### src/rtl/fp_pkg.sv
// Shared IEEE-754 single-precision definitions for the ALU multiplier and divider.
package fp_pkg;

  localparam int unsigned MANT_W   = 24;
  localparam int unsigned EXP_BIAS = 127;
  localparam int unsigned FRAC_W   = MANT_W - 1;
  localparam int unsigned EXP_W    = 8;
  localparam int unsigned WORD_W   = 32;
  localparam int unsigned EXT_EXP_W = 10;

  localparam logic [WORD_W-1:0] QNAN    = 32'h7FC0_0000;
  localparam logic [EXP_W-1:0]  EXP_MAX = 8'hFF;

  typedef enum logic [1:0] {
    IDLE = 2'd0,
    MUL  = 2'd1,
    NORM = 2'd2,
    DONE = 2'd3
  } state_t;

  function automatic logic is_nan(input logic [EXP_W-1:0] e, input logic [FRAC_W-1:0] f);
    return (e == EXP_MAX) && (f != '0);
  endfunction

  function automatic logic is_inf(input logic [EXP_W-1:0] e, input logic [FRAC_W-1:0] f);
    return (e == EXP_MAX) && (f == '0);
  endfunction

  // Zero and denormals alike; denormals are flushed.
  function automatic logic is_zero(input logic [EXP_W-1:0] e);
    return e == '0;
  endfunction

endpackage

### src/rtl/shift_add_multiplier.sv
// Sequential MANT_W x MANT_W shift-add mantissa multiplier; one partial product per cycle.
module shift_add_multiplier
  import fp_pkg::*;
(
  input  logic              clk,
  input  logic              rst,
  input  logic              start,
  input  logic [MANT_W-1:0] mcand,
  input  logic [MANT_W-1:0] mplier,
  output logic              done_c,
  output logic [MANT_W:0]   product
);

  localparam int unsigned PROD_W = 2 * MANT_W;
  localparam int unsigned CNT_W  = $clog2(MANT_W);

  logic              running;
  logic [CNT_W-1:0]  count;
  logic [MANT_W-1:0] mcand_q;
  logic [MANT_W-1:0] mplier_q;
  logic [PROD_W-1:0] acc;

  // Asserted during the final iteration; acc holds the full product one edge later.
  assign done_c  = running && (count == CNT_W'(MANT_W - 1));
  // Only the top MANT_W+1 bits matter to a truncating normaliser.
  assign product = acc[PROD_W-1 -: MANT_W+1];

  always_ff @(posedge clk) begin
    if (rst) begin
      running  <= 1'b0;
      count    <= '0;
      mcand_q  <= '0;
      mplier_q <= '0;
      acc      <= '0;
    end else if (start) begin
      running  <= 1'b1;
      count    <= '0;
      mcand_q  <= mcand;
      mplier_q <= mplier;
      acc      <= '0;
    end else if (running) begin
      if (mplier_q[0]) begin
        acc <= acc + (PROD_W'(mcand_q) << count);
      end
      mplier_q <= mplier_q >> 1;
      count    <= count + CNT_W'(1);
      if (done_c) begin
        running <= 1'b0;
      end
    end
  end

endmodule

### src/rtl/fp_multiplication.sv
// Multi-cycle IEEE-754 single-precision multiplier with valid/ready on both sides.
module fp_multiplication
  import fp_pkg::*;
(
  input  logic              clk,
  input  logic              rst,
  input  logic              in_valid,
  output logic              in_ready,
  input  logic [WORD_W-1:0] in1,
  input  logic [WORD_W-1:0] in2,
  output logic              out_valid,
  input  logic              out_ready,
  output logic [WORD_W-1:0] out,
  output logic              busy
);

  state_t                 state_q, state_d;
  logic [WORD_W-1:0]      out_d;
  logic                   sign_q, sign_d;
  logic [EXT_EXP_W-1:0]   exp_q, exp_d;
  logic                   start_c;
  logic                   mul_done_c;
  logic [MANT_W:0]        prod_hi;

  logic                   a_nan, b_nan, a_inf, b_inf, a_zero, b_zero, sign_in;
  logic signed [EXT_EXP_W-1:0] e_norm;
  logic [FRAC_W-1:0]      frac;

  shift_add_multiplier u_mant (
    .clk     (clk),
    .rst     (rst),
    .start   (start_c),
    .mcand   ({1'b1, in1[FRAC_W-1:0]}),
    .mplier  ({1'b1, in2[FRAC_W-1:0]}),
    .done_c  (mul_done_c),
    .product (prod_hi)
  );

  always_ff @(posedge clk) begin
    if (rst) begin
      state_q   <= IDLE;
      out       <= '0;
      sign_q    <= 1'b0;
      exp_q     <= '0;
      in_ready  <= 1'b1;
      out_valid <= 1'b0;
      busy      <= 1'b0;
    end else begin
      state_q   <= state_d;
      out       <= out_d;
      sign_q    <= sign_d;
      exp_q     <= exp_d;
      in_ready  <= (state_d == IDLE);
      out_valid <= (state_d == DONE);
      busy      <= (state_d != IDLE);
    end
  end

  always_comb begin
    state_d = state_q;
    out_d   = out;
    sign_d  = sign_q;
    exp_d   = exp_q;
    start_c = 1'b0;

    a_nan   = is_nan(in1[30:23], in1[FRAC_W-1:0]);
    b_nan   = is_nan(in2[30:23], in2[FRAC_W-1:0]);
    a_inf   = is_inf(in1[30:23], in1[FRAC_W-1:0]);
    b_inf   = is_inf(in2[30:23], in2[FRAC_W-1:0]);
    a_zero  = is_zero(in1[30:23]);
    b_zero  = is_zero(in2[30:23]);
    sign_in = in1[31] ^ in2[31];

    // Result exponent grows by one when the product mantissa lands in [2,4).
    e_norm  = $signed(exp_q + EXT_EXP_W'(prod_hi[MANT_W]));
    frac    = prod_hi[MANT_W] ? prod_hi[MANT_W-1:1] : prod_hi[MANT_W-2:0];

    unique case (state_q)
      IDLE: begin
        if (in_valid) begin
          sign_d = sign_in;
          exp_d  = EXT_EXP_W'(in1[30:23]) + EXT_EXP_W'(in2[30:23]) - EXT_EXP_W'(EXP_BIAS);
          if (a_nan || b_nan || (a_zero && b_inf) || (a_inf && b_zero)) begin
            out_d   = QNAN;
            state_d = DONE;
          end else if (a_inf || b_inf) begin
            out_d   = {sign_in, EXP_MAX, FRAC_W'(0)};
            state_d = DONE;
          end else if (a_zero || b_zero) begin
            out_d   = {sign_in, 31'h0};
            state_d = DONE;
          end else begin
            start_c = 1'b1;
            state_d = MUL;
          end
        end
      end
      MUL: begin
        if (mul_done_c) begin
          state_d = NORM;
        end
      end
      NORM: begin
        if (e_norm >= $signed(EXT_EXP_W'(255))) begin
          out_d = {sign_q, EXP_MAX, FRAC_W'(0)};
        end else if (e_norm <= $signed(EXT_EXP_W'(0))) begin
          out_d = {sign_q, 31'h0};
        end else begin
          out_d = {sign_q, e_norm[EXP_W-1:0], frac};
        end
        state_d = DONE;
      end
      DONE: begin
        if (out_ready) begin
          state_d = IDLE;
        end
      end
      default: state_d = IDLE;
    endcase
  end

endmodule

### config.mk
export PLATFORM = asap7
export DESIGN_NAME = fp_multiplication
export DESIGN_NICKNAME = d
export VERILOG_FILES = /design/src/rtl/fp_pkg.sv /design/src/rtl/shift_add_multiplier.sv /design/src/rtl/fp_multiplication.sv
export SDC_FILE = /design/constraint.sdc
export NUM_CORES = 1
export LEC_CHECK = 0
export ABC_CLOCK_PERIOD_IN_PS = 355
export BUFFER_PORTS_ARGS = -buffer_cell BUFx4_ASAP7_75t_R
export CORE_MARGIN = 1
export CORE_UTILIZATION = 56
export CORNER = BC
export CTS_CLUSTER_SIZE = 40
export DETAILED_ROUTE_END_ITERATION = 10
export PLACE_DENSITY = 0.79
export REMOVE_ABC_BUFFERS = 1
export SLEW_MARGIN = 10
export SYNTH_ARGS = -nofsm -noshare
export SYNTH_HDL_FRONTEND = slang
export SYNTH_SLANG_ARGS = --single-unit
### constraint.sdc
# times in ps, capacitances in fF
create_clock -name clk -period 355 [get_ports clk]
set_input_delay 35.5 -clock clk [delete_from_list [all_inputs] [get_ports clk]]
set_output_delay 35.5 -clock clk [all_outputs]
set_load 0.5 [all_outputs]
======== Yosys cells after proc, flatten, opt, wreduce, memory -nomap -nowiden ========
Index checks and enable logic that the tools add are counted.
storage, ports and cells
  register bits ........................... 150
  output and inout bits ................... 35
  input port bits ......................... 68
operators by class
  multiplexer cells ....................... 25
  equal/unequal tests ..................... 9
  reduce and logical (&&, ||, !) cells .... 27
  shifts and indexed selects .............. 1
  magnitude comparators ................... 2
  bitwise gates (word level) .............. 1
  add/subtract/negate cells ............... 5
operators by type and width
  operator              number
  $mux 32               4
  $pmux 32 s2           1
  $mux 31               2
  $add 48x48->48        1
  $mux 24               2
  $shl 24x5->48         1
  $logic_not 23->1      2
  $reduce_bool 23->1    2
  $mux 23               1
  $eq 8x8->1 const B    2
  $logic_not 8->1       2
  $mux 2                6
  $add 10x1->10         1
  $ge 10x9->1 const B   1
  $le 10x1->1 const B   1
  $sub 9x7->10 const B  1
  $add 8x8->9           1
  $mux 1                8
  $pmux 2 s4            1
  $logic_and 1x1->1     7
  $eq 2x2->1 const B    3
  $reduce_bool 2->1     3
  $add 5x1->5 const B   1
  $eq 5x5->1 const B    1
  9 further kinds       15

======== Depth between registers and ports, before layout ========
Gate-level depths: netlist of the first run.
  depth after elaboration ................. 9
  mapped depth ............................ 17
  depth with buffers taken out ............ 14

======== Hierarchy ========
Synthesis of the first run repeated with hierarchy kept, for this count alone.
unflattened totals
  cells, all modules ...................... 1904
  area total of the unflattened synthesis .. 222.403 µm²
by module, submodules not included
  module                instances  sequential area each (µm²)  area an instance (µm²)  cells each
  shift_add_multiplier  1          29.743                      173.094                 1491
  fp_multiplication     1          13.997                      49.310                  413

======== Worst setup path before layout of the first run ========
No wires, ideal clock.
  path type ............................... reg-to-reg
  from .................................... register u_mant.count[1]
  to ...................................... register u_mant.acc[39]
  setup time .............................. 15.2 ps
  cell stages (with the launch flop) ...... 17
  arrival time ............................ 382.7 ps
  slack ................................... -42.9 ps
  path buffers ............................ 2
  path through ............................ DFFHQNx1 BUFx12f BUFx12f NAND2x1 OA211x2 OR3x1 AO33x2 AO21x2 XNOR2x2 AND5x1 AND2x2 AND3x1 AOI211x1 OA21x2 XOR2x1 OAI21x1 AND3x2
on the way
  word-level cells in the longest chain between the ends .. 2
ends and longest elaborated chain
  what                    line                        source
  start, declared         shift_add_multiplier.sv:18  logic [CNT_W-1:0] count;
  start signal, assigned  shift_add_multiplier.sv:46  count <= count + CNT_W'(1);
  $shl 24x5->48           shift_add_multiplier.sv:43  acc <= acc + (PROD_W'(mcand_q) << count);
  $add 48x48->48          shift_add_multiplier.sv:43
  end signal, assigned    shift_add_multiplier.sv:43
  end, declared           shift_add_multiplier.sv:21  logic [PROD_W-1:0] acc;
Every way passes these cells.
A chain may end at the register's enable or synchronous reset.

======== Worst setup path in the final report of the first run ========
  from .................................... register u_mant.count[1]
  to ...................................... register u_mant.acc[47]
The elaborated chain is that of the path after synthesis.

==> flow_results.org, run 1 <==
** Run status
- The run finished, with violations left.
- Violations in the final reports :: negative setup slack

** Final layout
- 0 antenna diodes ended up in the layout.
- Multi-input gate area in the final layout :: 153 sq um
- Signed area change from the synthesized netlist to the final layout :: 21.8%
- Number of fill cells in the layout :: 1829
- Storage cell area :: 43.8 sq um
- Cells fill between 60% and 70% of the core in the end.
- The net count of the finished layout is 2270.
- Layout cell share with drive strength beyond 1 :: about half

** Floorplan
- The core region is approximately 370 sq um.
- Once the floorplan was initialized, standard cells occupied ~57% of the core.
- Num ports :: around 100
- Height of the die :: 21.5 microns
- The die covers 463 sq um.
- Site Rows :: 71
- In this run the horizontal extent of the chip is between 20 and 25 microns.

** Critical path
- In this run the worst path has a maximum fanout of 8.
- Walking the worst path, the cells encountered are BUFx6f, BUFx12f, NAND2x2, OA211x2, OR3x2, AO33x2, OR3x1, NAND2x1, AND4x1, AND3x1, AOI211x1, OA21x2, XNOR2x1, NAND3x1, AND3x1.
- Required time reported for the critical path endpoint :: approximately 410 ps
- The critical path in this run is classified as reg -> reg.
- On the worst path, the slowest cell contributes a delay of 50 ps.
- Cell repeated most along the worst path :: AND3x1_ASAP7_75t_R
- Broken down by cell family, the worst path's largest delay share belongs to simple AND/OR/NAND/NOR gates.
- Number of cells on the critical path :: 15
- Data arrival time of the worst path :: between 400 and 500 ps
- Cell at the slowest stage of the critical path :: DFFHQNx2_ASAP7_75t_R
- The worst setup path is captured at a flip-flop.
- The number of buffers and inverters on the critical path is 2.
- Crit path launch type :: flip-flop
- Counting cells, the worst reg-to-reg path comes to 15.

** Timing
- The max-slew violation total from the final report came to 0.
- Final-report hold violation count :: 0
- Final worst clock skew :: between 5 and 6 ps
- Setup violation total in the final timing report :: 33
- Worst max-slew margin expressed relative to the limit :: a little over half
- In the finished design, the share of the clock period the worst path needs comes to 114%.
- Setup repair after global routing could not meet its margin everywhere.
- Derived from the worst setup path, the maximum achievable clock frequency is 2.46 GHz.
- Final min period :: 406 ps
- After layout, the worst setup slack is -50.8 ps.
- Least-Margin Pin Slew :: 149 ps

** Clock tree
- CTS buffer count :: 17
- The clock passes through at most 2 buffers.
- CTS tree :: done
- In this run the number of H-tree levels came out at 4.
- # clock sinks :: 150
- The tree is rooted in a BUFx4_ASAP7_75t_R.
- After clock tree synthesis, the clock-pin slew on the worst setup and hold paths is 15 ps.
- Clock network latency to the later pin of the worst-skew pair :: 68 ps

** Drt
- Summed over all layers, the routed wires come to 5.43 mm.
- After detailed routing, the average wire length per cell comes to 2.31 microns.
- Once detail routing completed, the nets flagged for antenna violations numbered 0.
- Avg Vias per Cell :: roughly 8.1
- For this run, the detailed router's first-pass iteration total came to 4.
- DRC violations left :: 0
- The final route contains 18935 vias.
- The detailed router finished its first iteration with 524 violations.

** GRT
- Entering global routing, the biggest net connects 64 pins.
- The first global-routing pass estimated 8.43 mm of wire.
- Across every metal layer, demand over resource in global routing totals 14.1%.
- Via count of the first global-routing pass :: 17089
- Total congestion overflow :: 0

** Worst hold path
- Hold Path Stages :: 4
- Hold WC Path Type :: in -> reg

** Yosys
- For this run, the number of Yosys warnings is 1.
- Most used flip-flop cell after synthesis :: DFFHQNx1_ASAP7_75t_R
- The cell area that synthesis handed to floorplanning was 213 sq um.
- Top-count cell post-synth :: AND2x2_ASAP7_75t_R
- Instance count of the mapped netlist :: 1813
- The synthesized design contains 150 register bits.
- Dominant cells by area after synthesis :: DFFHQNx1_ASAP7_75t_R (21%), OA211x2_ASAP7_75t_R (8.2%), AND2x2_ASAP7_75t_R (6.6%)
- Biggest area consumer among synthesized cells :: DFFHQNx1_ASAP7_75t_R
- Synthesized area per cell :: 0.118 sq um
- Fraction of registers with async set/reset :: 0%
- Synth cell count leaders :: AND2x2_ASAP7_75t_R (162), INVx1_ASAP7_75t_R (161), DFFHQNx1_ASAP7_75t_R (150), OA211x2_ASAP7_75t_R (150), AO21x1_ASAP7_75t_R (136)
- The share of synthesized area in the top cell type comes to slightly above 20%.
- The number of different library cells used by synthesis comes to 50.
- Proportion of synthesized chip area in sequential cells :: 20.5%

** Placement
- Pre-CTS setup slack :: -56.5 ps
- Once detailed placement completed, the half-perimeter wirelength came to 4.33 mm.
- Buffers placed on the I/O ports in this run total 102.
- GPL Wtd Cong :: 0.647

** Power and ir drop
- Max rail drop VDD :: 4900 uV
- Power per standard cell area :: between 8000 and 9000 mW/mm^2
- Summed over all cells, the static leakage comes to 208 nW.

** Job
- Max-cap viol count :: 0
==> registers in the layout, summed over array words and instances, names as in the netlist <==
| register | flops |
|---|---|
| in_ready | 1 |
| u_mant.mplier_q | 24 |
| u_mant.acc | 48 |
| out | 32 |
| busy | 1 |
| out_valid | 1 |
| exp_q | 10 |
| sign_q | 1 |
| u_mant.count | 5 |
| u_mant.running | 1 |
| state_q | 2 |
| u_mant.mcand_q | 24 |
==> cell families after synthesis <==
| family | count (synthesis) | synth area share, % |
|---|---|---|
| simple gates | 658 | 28.6 |
| compound gates | 587 | 32.7 |
| buf+inv | 279 | 7.98 |
| flops | 150 | 20.5 |
| xor+xnor | 103 | 7.79 |
| fa+ha+maj | 36 | 2.42 |
==> per-layer routing <==
| layer | vias to the layer above | GRT usage [%] | wire length [microns] |
|---|---|---|---|
| M7 | - | 0.196 | 9 |
| M3 | 1371 | 29.5 | 2730 |
| M1 | 7273 | - | - |
| M5 | 4 | 3.03 | 135 |
| M6 | 4 | 0.0816 | 3 |
| M2 | 10138 | 32.4 | 1950 |
| M4 | 145 | 2.86 | 598 |
==> layout by cell type, fill, tap and decap left out, drive strengths merged, types with 37 or more instances in the layout <==
cell,count
XNOR2,85
AND2,162
AND3,95
OR3,108
DFFHQN,150
AOI21,37
OA211,150
AO21,137
BUF,505
NAND2,114
INV,169
OAI21,40
OR2,40
OA21,80
NOR2,44
==> worst min-delay path: stages <==
cell	delay [ps]
BUFx2_ASAP7_75t_R	10
BUFx4_ASAP7_75t_R	21
AO221x1_ASAP7_75t_R	15
INVx1_ASAP7_75t_R	5
==> where the power goes <==
group	internal (mW)	leakage [nW]	switching, mW
sequential	0.675	24.6	0.0248
clock	0.469	6.10	0.290
combinational	0.339	177	0.281
==> per-stage QoR <==
stage | hold slack, ps | std cells | power, mW | cell area [sq um] | setup TNS (ps)
2_1_floorplan | 30.2 | 1697 | 1.14 | 203 | -9628
3_3_place_gp | 46.8 | 2273 | 1.31 | 249 | -1207
3_5_place_dp | 47.7 | 2273 | 1.32 | 249 | -1353
4_1_cts | 2.73 | 2344 | 2.07 | 259 | -1069
5_1_grt | 3.66 | 2351 | 2.13 | 260 | -1502
6_report | 6.59 | 2351 | 2.08 | 260 | -1251
==> worst paths after layout <==
check / start / endpoint / slack, ps
worst max-delay path: u_mant.count[1] / u_mant.acc[47] / -51
worst min-delay path: rst / out[25] / 7
worst max register to register: u_mant.count[1] / u_mant.acc[47] / -51
worst min register to register: out[18] / out[18] / 48
==> cell type report <==
| class | count | share of cell area, % |
|---|---|---|
| Clock buffer | 25 | 2.18 |
| Tap cell | 142 | 1.59 |
| Clock inverter | 7 | 0.370 |
| Sequential cell | 150 | 16.8 |
| Timing Repair Buffer | 480 | 17.4 |
| Multi-Input combinational cell | 1384 | 58.9 |
| Inverter | 163 | 2.77 |
==> what timing repair did <==
action	CTS	global route
gates cloned	2	0
endpoints found under the hold margin	32	0
setup buffers	12	7
pin swaps	41	19
hold buffers	25	0
gates resized for setup	18	8
endpoints found under the setup margin	33	33
Power figures use the tool's default switching activity.
==> inputs of run 2 (changes only) <==
CORE_MARGIN = 0.5   (was 1)
SLEW_MARGIN = unset   (was 10)
==> flow_results.org, run 2 (synthesis results as in run 1) <==
** Worst hold path
- Start point of the worst min-delay path :: in1[11]
- Hold WC Path Type :: in -> reg
- Min-Delay Endpoint :: u_mant.mcand_q[11]
- The instance count along the most critical hold path is 3 (-1).

** Timing
- Least-Margin Pin Slew :: 306 ps (+157 ps)
- The number of hold-slack violations in the final timing report came to 0 (unchanged).
- Setup violation total in the final timing report :: 35 (+6.1%)
- The setup slack of the critical path after layout is -63.9 ps (-13.1 ps).
- RSZ-0062 raised after global routing :: yes
- Final min period :: 419 ps (+13.1 ps)
- Portion of the clock cycle consumed by the worst path in the final layout :: 118% (+3.7 points)
- The fmax came to 2.39 GHz (-3.1%).
- Final worst clock skew :: 14.0 ps (+8.30 ps)
- The final worst hold slack was 2.72 ps (-3.87 ps).
- Max-slew violations :: 0 (unchanged)
- The relative slew slack was 4.37% (-49 points).

** Critical path
- The worst-path maximum fanout is 8 (unchanged).
- Required time reported for the critical path endpoint :: 409 ps (-3 ps)
- List of cells traversed by the critical path :: BUFx12f, BUFx12f, NAND2x1, OA211x2, OR3x1, AO32x1, AO21x1, OA211x2, AO21x1, MAJx2, MAJx2, AO221x1, AND3x1, OR3x1, XNOR2x1, OAI21x1
- On the critical path the largest part of the delay comes from compound AO/OA/AOI/OAI gates.
- The critical path is of the reg -> reg type.
- The worst setup path is launched from a flip-flop.
- The depth of the worst register-to-register path was 16 (+1).
- The data arrival time at the worst-slack endpoint was 472 ps (+10 ps).
- The critical path buffer and inverter count was 2 (unchanged).
- STA classifies the critical path endpoint as a flip-flop.
- The worst register-to-register path ends at u_mant.acc[44].
- The setup slack on the worst flop-to-flop path was -64 ps (-13 ps).
- The startpoint identified for the worst register-to-register timing path is u_mant.count[1].
- Peak per-stage delay on the critical path :: 53 ps (+3 ps)
- Cell at the slowest stage of the critical path :: DFFHQNx2_ASAP7_75t_R

** GRT
- The wire length of the first global-routing pass was 8.26 mm (-2.1%).
- The residual overflow from global routing is 0 (unchanged).
- Total global routing track utilization :: 15.3% (+1.2 points)
- The maximum number of pins on one net before global-route repair is 90 (+41%).
- The number of global-route vias before repair is 16929 (-0.94%).

** Final layout
- Largest registers :: u_mant.acc (48), out (32)
- Multi-input gate area in the final layout :: 153 sq um (about the same)
- Largest register by flop count :: u_mant.acc
- The number of nets at the end of the flow came to 2280 (+0.44%).
- The flip-flop count of the largest register after layout was 48 (unchanged).
- Leaving out fill and tap cells, the most frequent cell in the layout is BUFx3_ASAP7_75t_R.
- The count of inserted antenna diode cells is 0 (unchanged).
- Number of fill cells in the layout :: 1879 (+2.7%)
- The library cells used most frequently in the layout, excluding fill and tap cells, are BUFx3_ASAP7_75t_R (320), AND2x2_ASAP7_75t_R (161), INVx1_ASAP7_75t_R (159).
- The flip-flop and latch area came to 43.8 sq um (about the same).
- The share of cells above drive strength 1 came to 52.0% (+0.17 points).
- The post-synthesis to final-layout area growth is 22.0% (about the same).
- Utilization after layout :: 68.8% (-0.90 points)

** Floorplan
- The full die area was 421 sq um (-9.1%).
- The core region area is 378 sq um (+1.4%).
- The number of placement rows was 72 (+1.4%).
- The number of primary I/O pins came to 103 (unchanged).
- The initial standard-cell utilization of the core was 56.4% (-0.79 points).
- Overall die width :: 20.5 microns (-4.6%)
- The die extent in y came to 20.5 microns (-4.6%).

** Drt
- The wire length the detailed router placed on M2 was 1.87 mm (-4.4%).
- The detail-routed net length per standard cell is 2.27 microns (-1.5%).
- The DRC marker count from the first detailed-route iteration was 494 (-5.7%).
- The length of routed M4 wiring came to 599 microns (+0.17%).
- The final wirelength came to 5.37 mm (-1.1%).
- The number of remaining DRC errors is 0 (unchanged).
- The number of detailed-route iterations in the first pass is 4 (unchanged).
- The count of antenna-violating nets left after detailed routing came to 0 (unchanged).
- The number of vias per cell is 8.10 (+0.57%).
- M3 wire len :: 2.76 mm (+0.92%)
- Total via count in the routed design :: 19124 (+1.0%)

** Power and ir drop
- The combinational fraction of design power was 30.9% (+1.1 points).
- The standby leakage power is 208 nW (about the same).
- Int Power :: 1.43 mW (-3.8%)
- The net switching power was 582 uW (-2.4%).
- Max rail drop VDD :: 4390 uV (-10%)
- The total power divided by cell area came to 7720 mW/mm^2 (-3.5%).
- The portion of total power attributed to the clock network is 34.2% (-2.3 points).
- The power consumption was 2.01 mW (-3.4%).
- The sequential power share came to 34.9% (+1.2 points).
- The switching part of the total power was 29.0% (+0.30 points).

** Clock tree
- CTS tree :: done
- Number of H-tree levels :: 4 (unchanged)
- The clock slew seen by the registers of the worst setup and hold paths came to 13 ps (-2 ps).
- The maximum root-to-sink buffer count is 2 (unchanged).
- Clock root buffer :: BUFx4_ASAP7_75t_R
- The sink count of the clock tree is 150 (unchanged).
- CTS buffer count :: 17 (unchanged)
- The clock network latency to the later pin of the worst-skew pair is 74 ps (+6 ps).

** Run status
- The final reports fail on negative setup slack.
- Outcome :: complete, but fails checks

** Placement
- The routability congestion estimate from global placement is 0.629 (-2.8%).
- The quantity of I/O buffers inserted on ports came to 102 (unchanged).
- The sum of net half-perimeters after detailed placement was 4.24 mm (-2.0%).
- The setup slack at placement was -60.1 ps (-3.58 ps).

** Job
- Max-cap viol count :: 0 (unchanged)
==> run 2: cell types whose count changed in the layout (fill, tap and decap cells not counted), sizes merged <==
cell and delta:
INV -1, BUF +9
==> run 2: timing repair <==
action,in CTS,in global routing
hold buffers,25,10
pin swaps,4,28
gates cloned,1,2
setup endpoints to repair,33,36
resized for setup,14,21
hold endpoints to repair,32,10
setup buffers,1,11
==> run 2: worst max-delay path by stage <==
stage                          startpoint        endpoint  slack, ps  cells past startpoint
final                     u_mant.count[1]  u_mant.acc[44]        -64                     16
after global routing      u_mant.count[1]  u_mant.acc[39]        -68                     17
after CTS                 u_mant.count[1]  u_mant.acc[37]        -51                     15
after detailed placement  u_mant.count[1]  u_mant.acc[39]        -60                     17
after global placement    u_mant.count[1]  u_mant.acc[39]        -57                     17
after floorplan           u_mant.count[1]  u_mant.acc[39]       -265                     14
==> run 2: worst reg2reg max path, stage delays in order, from the launching register on <==
cell                  delay, ps
DFFHQNx2_ASAP7_75t_R         53
BUFx12f_ASAP7_75t_R          19
BUFx12f_ASAP7_75t_R          22
NAND2x1_ASAP7_75t_R           9
OA211x2_ASAP7_75t_R          31
OR3x1_ASAP7_75t_R            27
AO32x1_ASAP7_75t_R           24
AO21x1_ASAP7_75t_R           24
OA211x2_ASAP7_75t_R          31
AO21x1_ASAP7_75t_R           19
MAJx2_ASAP7_75t_R            21
MAJx2_ASAP7_75t_R            22
AO221x1_ASAP7_75t_R          30
AND3x1_ASAP7_75t_R           17
OR3x1_ASAP7_75t_R            24
XNOR2x1_ASAP7_75t_R          17
OAI21x1_ASAP7_75t_R           9
==> run 2: power groups by stage <==
stage               Combinational [mW]  Sequential [mW]  Clock, mW
finish                           0.621            0.701      0.687
floorplan                        0.408            0.728          0
CTS                              0.608            0.701      0.685
global placement                 0.592            0.719          0
global route                     0.640            0.702      0.709
detailed placement               0.599            0.720          0
==> run 2: metrics by stage <==
stage               std cells  TNS [ps]  cell area (sq um)
floorplan                1697     -9628                203
CTS                      2338     -1209                257
finish                   2361     -1732                260
global placement         2281     -1348                249
detailed placement       2281     -1483                249
global route             2361     -1903                260
==> run 2: layout make-up <==
class                   count  share of cell area, %
clock buffers              24                   1.91
clock inverters             6                  0.325
flip-flops and latches    150                   16.8
repair buffers            490                   17.7
multi-input cells        1384                   58.9
inverters                 163                   2.77
well taps                 144                   1.61
==> run 2: layer usage <==
layer  global-route usage [%]  part of all wire (%)
M7                          0                     0
M6                          0                     0
M5                       3.53                   2.7
M4                       3.05                    11
M3                       32.4                    51
M2                       34.8                    35
